--- src/rtl/uart_tx_arbiter.sv ---
// uart_tx_arbiter: packet-granular round-robin arbiter that lets NumReq byte
// sources share a single UART TX FIFO write port.
`timescale 1ns/1ps
module uart_tx_arbiter #(
  parameter int unsigned NumReq    = 4,
  parameter int unsigned MaxPktLen = 16,
  localparam int unsigned IdW      = $clog2(NumReq),
  localparam int unsigned CntW     = $clog2(MaxPktLen + 1)
) (
  input  logic                clk_i,
  input  logic                rst_ni,
  input  logic                enable_i,
  input  logic [NumReq-1:0]   req_valid_i,
  input  logic [NumReq*8-1:0] req_data_i,
  input  logic [NumReq-1:0]   req_last_i,
  output logic [NumReq-1:0]   req_ready_o,
  output logic                fifo_wvalid_o,
  output logic [7:0]          fifo_wdata_o,
  input  logic                fifo_wready_i,
  output logic                busy_o,
  output logic [IdW-1:0]      gnt_id_o,
  output logic                pkt_done_o,
  output logic                trunc_o
);

  typedef enum logic {IDLE, XFER} state_t;

  state_t          state;
  logic [IdW-1:0]  rr_ptr;
  logic [CntW-1:0] cnt;

  logic [IdW-1:0]  cand;
  logic [IdW-1:0]  pick;
  logic            pick_vld;
  logic            gnt_last;
  logic            hs;
  logic            eop;

  // Round-robin search starting just after the last granted requester.
  always_comb begin
    cand     = '0;
    pick     = '0;
    pick_vld = 1'b0;
    for (int k = 1; k <= int'(NumReq); k++) begin
      cand = IdW'((32'(rr_ptr) + 32'(k)) % NumReq);
      if (!pick_vld && req_valid_i[cand]) begin
        pick     = cand;
        pick_vld = 1'b1;
      end
    end
  end

  // Pass the granted requester straight through to the FIFO while in XFER.
  always_comb begin
    fifo_wvalid_o = 1'b0;
    fifo_wdata_o  = '0;
    req_ready_o   = '0;
    gnt_last      = 1'b0;
    if (state == XFER) begin
      fifo_wvalid_o = req_valid_i[gnt_id_o];
      gnt_last      = req_last_i[gnt_id_o];
      req_ready_o[gnt_id_o] = fifo_wready_i;
      if (req_valid_i[gnt_id_o]) begin
        for (int i = 0; i < int'(NumReq); i++) begin
          if (gnt_id_o == IdW'(i)) fifo_wdata_o = req_data_i[8*i +: 8];
        end
      end
    end
  end

  assign hs  = fifo_wvalid_o && fifo_wready_i;
  assign eop = hs && (gnt_last || (cnt == CntW'(MaxPktLen - 1)));

  // Grant / release FSM with registered status outputs.
  always_ff @(posedge clk_i or negedge rst_ni) begin
    if (!rst_ni) begin
      state      <= IDLE;
      rr_ptr     <= IdW'(NumReq - 1);
      cnt        <= '0;
      gnt_id_o   <= '0;
      busy_o     <= 1'b0;
      pkt_done_o <= 1'b0;
      trunc_o    <= 1'b0;
    end else begin
      pkt_done_o <= 1'b0;
      trunc_o    <= 1'b0;
      case (state)
        IDLE: begin
          if (enable_i && pick_vld) begin
            state    <= XFER;
            busy_o   <= 1'b1;
            gnt_id_o <= pick;
            rr_ptr   <= pick;
            cnt      <= '0;
          end
        end
        XFER: begin
          if (hs) begin
            cnt <= cnt + CntW'(1);
            if (eop) begin
              state      <= IDLE;
              busy_o     <= 1'b0;
              pkt_done_o <= 1'b1;
              trunc_o    <= !gnt_last;
            end
          end
        end
        default: begin
          state  <= IDLE;
          busy_o <= 1'b0;
        end
      endcase
    end
  end

endmodule

--- config.mk ---
export PLATFORM = ihp-sg13g2
export DESIGN_NAME = uart_tx_arbiter
export DESIGN_NICKNAME = d
export VERILOG_FILES = /design/src/rtl/uart_tx_arbiter.sv
export SDC_FILE = /design/constraint.sdc
export NUM_CORES = 1
export LEC_CHECK = 0
export ABC_CLOCK_PERIOD_IN_PS = 1100
export BUFFER_PORTS_ARGS = -buffer_cell sg13g2_buf_1
export CAP_MARGIN = 20
export CORE_UTILIZATION = 30
export CTS_CLUSTER_DIAMETER = 100
export DETAILED_ROUTE_END_ITERATION = 8
export HOLD_SLACK_MARGIN = 0.15
export PLACE_DENSITY = 0.65
export SLEW_MARGIN = 20
export SYNTH_ARGS = -nofsm -noshare
export SYNTH_HDL_FRONTEND = slang
export SYNTH_SLANG_ARGS = --single-unit
export TNS_END_PERCENT = 5
--- constraint.sdc ---
create_clock -name clk_i -period 1.1 [get_ports clk_i]
set_input_delay 0.11 -clock clk_i [delete_from_list [all_inputs] [get_ports clk_i]]
set_output_delay 0.11 -clock clk_i [all_outputs]
set_load 0.02 [all_outputs]
==> reports/qor.csv, run 1 <==
stage;metric;value;unit
critical_path;reg-to-reg setup timing slack;0.06;ns
clock_network;CTS clk-pin slew, worst paths;0.05;ns
sta;slew margin rel.;0.915;
logic_synthesis;Mapped Cells;110;
die;Starting Density;0.312;
critical_path;R2R cell count;5;
sta;WHS;0.224;ns
place;HPWL Detailed;4130;um
logic_synthesis;Post-Syn Nets;154;
final_layout;# diodes;0;
sta;Max Slew Vio Count;0;
sta;final setup skew;0.00331;ns
critical_path;endpoint type of the worst setup path;output port;
route;# DRC;0;
critical_path;r2r startpoint;gnt_id_o[0]$_DFFE_PN0P_;
final_layout;multi-input logic area;1110;um^2
die;TAP cells;0;
die;Core Region;5840;um^2
pwr;Final Power;2880;uW
clock_network;H-tree depth;1;
critical_path;Critical Path Start;gnt_id_o[1]$_DFFE_PN0P_;
pwr;Max VDD drop;11400;uV
clock_network;cts hold-fix bufs;0;
clock_network;CTS tree;done;
place;number of port buffers;61;
clock_network;Root Driver;buf_4;
logic_synthesis;Syn Area/Cell;16.6;um^2
global_route;first-pass GRT wire length;7160;um
route;Metal3 wire len;1630;um
logic_synthesis;number of synthesized register bits;13;
place;Placed Area;2330;um^2
final_layout;Storage cell area;640;um^2
sta;max-fanout violation count;0;
logic_synthesis;synthesized cell area;1820;um^2
place;routability cong.;0.474;
logic_synthesis;library cells used by synthesis;26;
sta;Final setup viols;0;
critical_path;Startpoint Class;register;
pwr;power per cell area;1140;nW/um^2
critical_path;reg2reg end;cnt[1]$_DFFE_PN0P_;
die;Std-Cell Rows;20;
final_layout;Layout area overhead;38.5;%
route;DRT Pass-1 Iters;4;
die;Die ar.;12800;um^2
logic_synthesis;Syn. warnings;1;
route;antenna viol nets, final;0;
hold_path;Worst Hold Class;in -> async;
sta;setup TNS;0;ns
sta;Worst Tran Pin Value;0.214;ns
route;Metal4 WL;34;um
die;Die Ht;113;um
run;maxcap violations;0;
clock_network;Inserted Clock Buffers;3;
final_layout;final core occ;0.432;
logic_synthesis;top cells by area, synth;dfrbpq_1 (35%), mux4_1 (21%), nor2b_1 (5.5%);
final_layout;FILL cells;359;
pwr;Leak;0.224;uW
sta;Fmax;936;MHz
global_route;gr ovfl total;0;
route;drt initial violations;39;
final_layout;Final nets;232;
die;chip width;113;um
critical_path;arrival time worst endpoint;0.96;ns
die;num ports;62;
route;Post-Route WL;4810;um
route;Routed WL per cell;25.7;um
final_layout;share of layout cells above drive strength 1;0.144;
global_route;largest net degree at the start of global routing;9;
logic_synthesis;Synth top area share;0.350;
sta;min Tclk post-route;1.07;ns
global_route;total global routing track utilization;0.0510;
sta;Fin. Hold Viols;0;
critical_path;worst-path maximum fanout;8;
sta;unrepaired setup endpoints after global routing;yes;
outcome;status;finished, final reports clean;
critical_path;critical path class;reg -> out;
route;WL Metal2;3150;um
route;vias per cell;5.60;
clock_network;clock latency on the worst-skew pair;0.17;ns
sta;final worst-path cycle share;0.972;
critical_path;Critical Path RT;0.99;ns
clock_network;CTS max path bufs;2;
final_layout;design area;2520;um^2
logic_synthesis;post-synthesis sequential area ratio;0.350;
route;via count;1048;
logic_synthesis;area leader, netlist;dfrbpq_1;
clock_network;CTS sink count;13;
global_route;vias in the first global route;1099;
global_route;initial antenna violation count;0;
==> routing by layer <==
metal,GRT usage,up-vias,part of all wire
Metal1,-,581,-
Metal4,0,0,0.0071
Metal5,0,-,0
Metal3,0.0673,8,0.34
Metal2,0.147,459,0.65
==> flip-flops by register name, indices dropped and copies added, names as in the netlist <==
signal      flops
cnt             5
gnt_id_o        2
state           1
busy_o          1
pkt_done_o      1
trunc_o         1
rr_ptr          2
==> repair_timing <==
action / 4_1_cts / 5_1_grt
gates cloned: 0 / 0
gates resized for setup: 15 / 11
pin swaps: 0 / 4
endpoints found under the setup margin: 13 / 15
setup buffers: 1 / 3
==> cell usage in the layout, fill, tap and decap left out, types with 6 or more instances in the layout <==
master    instances
inv_1             9
a21oi_1           8
o21ai_1          11
dfrbpq_1         11
buf_2             9
nor2b_1           6
nor2_1            6
mux4_1           10
buf_1            61
buf_8             6
nand2_1           9
==> Yosys cell counts, drive strengths merged <==
master / count
nor3: 2
and4: 2
inv: 8
nand3: 3
nor2: 6
nand2b: 4
a22oi: 3
buf: 4
o21ai: 11
or2: 2
a221oi: 1
nand2: 10
a21oi: 8
nand4: 1
nor4: 1
or3: 1
mux4: 10
or4: 1
nand3b: 2
a21o: 4
nor2b: 11
dfrbpq: 13
and2: 2
==> where the power goes <==
group | switching (uW) | total (uW) | internal (uW)
Combinational | 711 | 1640 | 928
Clock | 101 | 204 | 103
Sequential | 141 | 1040 | 896
==> critical path, cell delays in order, from the launching register on <==
cell and delay, ns:
dfrbpq_2 0.20, buf_8 0.08, buf_8 0.09, buf_8 0.08, mux4_1 0.11, nor2b_2 0.13
buf_8 0.09
==> cells by family after synthesis <==
logic type	Yosys count	share of synthesized area
DFF	13	0.350
buffers and inverters	12	0.0508
AOI/OAI and AO/OA	27	0.148
muxes	10	0.209
and+or+nand+nor	48	0.242
==> worst max-delay path by stage <==
stage,to,cells past startpoint,slack (ns)
finish,fifo_wdata_o[3],6,0.03
CTS,fifo_wdata_o[3],6,0.003
global placement,fifo_wdata_o[7],5,0.06
detailed placement,fifo_wdata_o[5],5,0.06
global route,fifo_wdata_o[3],5,-0.04
floorplan,cnt[1]$_DFFE_PN0P_,5,0.04
==> layout make-up <==
class | count | area share
inverter | 8 | 0.0173
sequential | 13 | 0.254
clock buffer | 3 | 0.0173
multi-input combinational | 85 | 0.440
clock inverter | 1 | 0.00216
timing repair buffer | 77 | 0.270
==> stage by stage <==
step | worst slack, ns | cells
floorplan | 0.0389 | 110
global placement | 0.0575 | 179
detailed placement | 0.0562 | 179
CTS | 0.00310 | 184
global route | -0.0388 | 187
finish | 0.0313 | 187
(Power assumes the default switching activity.)
==> run 2: changes to the inputs <==
Settings changed: CORE_UTILIZATION 30 to 47, PLACE_DENSITY 0.65 to 0.91.
==> run 2 against run 1 <==
Against the previous run:
- combinational power rose by 4%
- clock skew rose by 0.0025 ns
- maximum frequency fell by 0.86%
- setup slack got worse by 0.0093 ns
- routed wire length rose by 7.4%
- power rose by 0.35%
- clock power fell by 27%
- sequential cell count did not move
- register-to-register slack got worse by 0.02 ns
- cell area fell by 0.22%
- sequential power barely moved
- critical path type unchanged
==> reports/qor.csv, run 2 (same netlist as run 1, synthesis figures left out) <==
stage;metric;value;unit;change
outcome;status;finished, final reports clean;;unchanged
sta;min Tclk post-route;1.08;ns;was 1.07 ns
die;TAP cells;0;;unchanged
pwr;Clk network pwr share;0.051;;was 0.071
final_layout;# diodes;0;;unchanged
final_layout;Largest register FFs;5;;unchanged
pwr;switching power;979;uW;was 952 uW
global_route;total global routing track utilization;0.0774;;was 0.0510
critical_path;Worst path top cell family by delay;multiplexers;;was buffers and inverters
sta;setup TNS;0;ns;unchanged
critical_path;Critical Path Start;gnt_id_o[0]$_DFFE_PN0P_;;was gnt_id_o[1]$_DFFE_PN0P_
critical_path;critical path's largest stage delay;0.25;ns;was 0.20 ns
clock_network;CTS sink count;13;;unchanged
global_route;global route hottest layer;Metal2;;unchanged
final_layout;commonest non-fill, non-tap cell in the layout;buf_1;;unchanged
clock_network;Root Driver;buf_2;;was buf_4
die;Die Ht;97.3;um;was 113 um
pwr;Sw Ratio;0.339;;was 0.331
global_route;gr ovfl total;0;;unchanged
clock_network;cts hold-fix bufs;0;;unchanged
sta;slew margin rel.;0.919;;was 0.915
critical_path;worst-path maximum fanout;7;;was 8
clock_network;clock latency on the worst-skew pair;0.17;ns;about the same
place;routability cong.;0.482;;was 0.474
hold_path;Worst Hold Class;in -> async;;unchanged
clock_network;CTS clk-pin slew, worst paths;0.07;ns;was 0.05 ns
clock_network;H-tree depth;1;;unchanged
pwr;Power Internal;1910;uW;was 1930 uW
critical_path;cells along the critical path;buf_4, mux4_1, nor2b_2, buf_2;;was buf_8, buf_8, buf_8, mux4_1, nor2b_2, buf_8
pwr;sequential share of power;0.359;;was 0.360
die;Std-Cell Rows;16;;was 20
critical_path;endpoint type of the worst setup path;output port;;unchanged
sta;final setup skew;0.00580;ns;was 0.00331 ns
sta;Fin. Hold Viols;0;;unchanged
pwr;Logic pwr share;0.589;;was 0.569
global_route;first-pass GRT wire length;7960;um;was 7160 um
route;drt initial violations;175;;was 39
final_layout;Biggest register;cnt;;unchanged
critical_path;Critical path buffers and inverters;2;;was 4
sta;Fmax;928;MHz;was 936 MHz
final_layout;final core occ;0.672;;was 0.432
global_route;largest net degree at the start of global routing;9;;unchanged
clock_network;Inserted Clock Buffers;3;;unchanged
route;via count;1190;;was 1,048
sta;unrepaired setup endpoints after global routing;yes;;unchanged
critical_path;Critical Path RT;0.99;ns;about the same
run;maxcap violations;0;;unchanged
critical_path;Startpoint Class;register;;unchanged
clock_network;CTS tree;done;;unchanged
pwr;power per cell area;1150;nW/um^2;was 1140 nW/um^2
critical_path;r2r startpoint;gnt_id_o[0]$_DFFE_PN0P_;;unchanged
die;num ports;62;;unchanged
global_route;Metal2 usage;0.237;;was 0.147
final_layout;FILL cells;171;;was 359
die;Die ar.;9460;um^2;was 12,800 um^2
critical_path;arrival time worst endpoint;0.97;ns;was 0.96 ns
pwr;Leak;0.0968;uW;was 0.224 uW
place;HPWL Detailed;4320;um;was 4130 um
sta;final worst-path cycle share;0.980;;was 0.972
route;DRT Pass-1 Iters;7;;was 4
final_layout;Layout area overhead;38.2;%;was 38.5%
global_route;initial antenna violation count;0;;unchanged
pwr;Max VDD drop;15600;uV;was 11,400 uV
place;number of port buffers;61;;unchanged
final_layout;share of layout cells above drive strength 1;0.179;;was 0.144
final_layout;most frequent cells in the layout;buf_1 (56), buf_2 (13), o21ai_1 (11), dfrbpq_1 (11), mux4_1 (10);;was buf_1 (61), o21ai_1 (11), dfrbpq_1 (11)
final_layout;Final nets;229;;was 232
route;Post-Route WL;5170;um;was 4810 um
route;antenna viol nets, final;0;;unchanged
clock_network;CTS max path bufs;2;;unchanged
sta;Max Slew Vio Count;0;;unchanged
sta;Final setup viols;0;;unchanged
die;Core Region;3740;um^2;was 5840 um^2
critical_path;CP max stage cell;mux4_1;;was dfrbpq_2
global_route;Metal4 Use GR;0;;unchanged
final_layout;largest registers;cnt (5), gnt_id_o (2), rr_ptr (2);;unchanged
route;Routed WL per cell;28.1;um;was 25.7 um
global_route;vias in the first global route;1135;;was 1,099
global_route;GR Util Metal3;0.0925;;was 0.0673
critical_path;critical path class;reg -> out;;unchanged
sta;Worst Tran Pin Value;0.204;ns;was 0.214 ns
route;# DRC;0;;unchanged
die;Starting Density;0.486;;was 0.312
sta;max-fanout violation count;0;;unchanged
die;chip width;97.3;um;was 113 um
route;vias per cell;6.47;;was 5.60
## run 2: layer usage
metal,part of all wire,vias up,routed length (um)
Metal5,0,-,0
Metal4,0.056,0,290
Metal3,0.33,63,1700
Metal2,0.62,554,3180
Metal1,-,573,-
## run 2: final timing paths
path	to	slack (ns)	cells after the start
min reg2reg	busy_o$_DFFE_PN0P_	0.31	2
max	fifo_wdata_o[4]	0.02	4
min in group clk_i	state$_DFF_PN0_	0.25	4
max in group asynchronous	cnt[2]$_DFFE_PN0P_	0.67	2
max reg2reg	cnt[1]$_DFFE_PN0P_	0.04	6
min	cnt[0]$_DFFE_PN0P_	0.22	1
## run 2: what timing repair did
action / CTS / global route
setup endpoints to repair: 13 / 18
pin swaps: 1 / 1
gates resized for setup: 17 / 18
setup buffers: 1 / 2
## run 2: worst reg2reg max path: stages (launching register included)
cell      delay [ns]
dfrbpq_2        0.22
mux4_1          0.24
buf_1           0.13
a22oi_1         0.11
buf_2           0.13
o21ai_1         0.07
o21ai_1         0.04
## run 2: final cells by class
| class | instances | area, um^2 | share of cell area |
|---|---|---|---|
| multi-input cells | 85 | 1120 | 0.447 |
| repair buffers | 74 | 677 | 0.269 |
| flip-flops and latches | 13 | 640 | 0.254 |
| inverters | 8 | 43.5 | 0.0173 |
| clock buffers | 3 | 27.2 | 0.0108 |
| clock inverters | 1 | 5.44 | 0.00216 |
## run 2: stage by stage
| step | instance area, um^2 | setup WS (ns) | hold slack [ns] | cells | total power (uW) |
|---|---|---|---|---|---|
| 2_1_floorplan | 1820 | 0.0389 | 0.207 | 110 | 2040 |
| 6_report | 2520 | 0.0220 | 0.225 | 184 | 2890 |
| 3_5_place_dp | 2290 | 0.0326 | 0.287 | 177 | 2380 |
| 3_3_place_gp | 2290 | 0.0828 | 0.280 | 177 | 2320 |
| 4_1_cts | 2390 | 0.00265 | 0.214 | 182 | 2620 |
| 5_1_grt | 2520 | -0.0370 | 0.207 | 184 | 3050 |
## run 2: power by group through the flow
stage	logic (uW)	clock network, uW	registers [uW]
finish	1700	148	1040
floorplan	1010	0	1030
global route	1820	171	1060
detailed placement	1350	0	1030
CTS	1440	149	1030
global placement	1300	0	1020
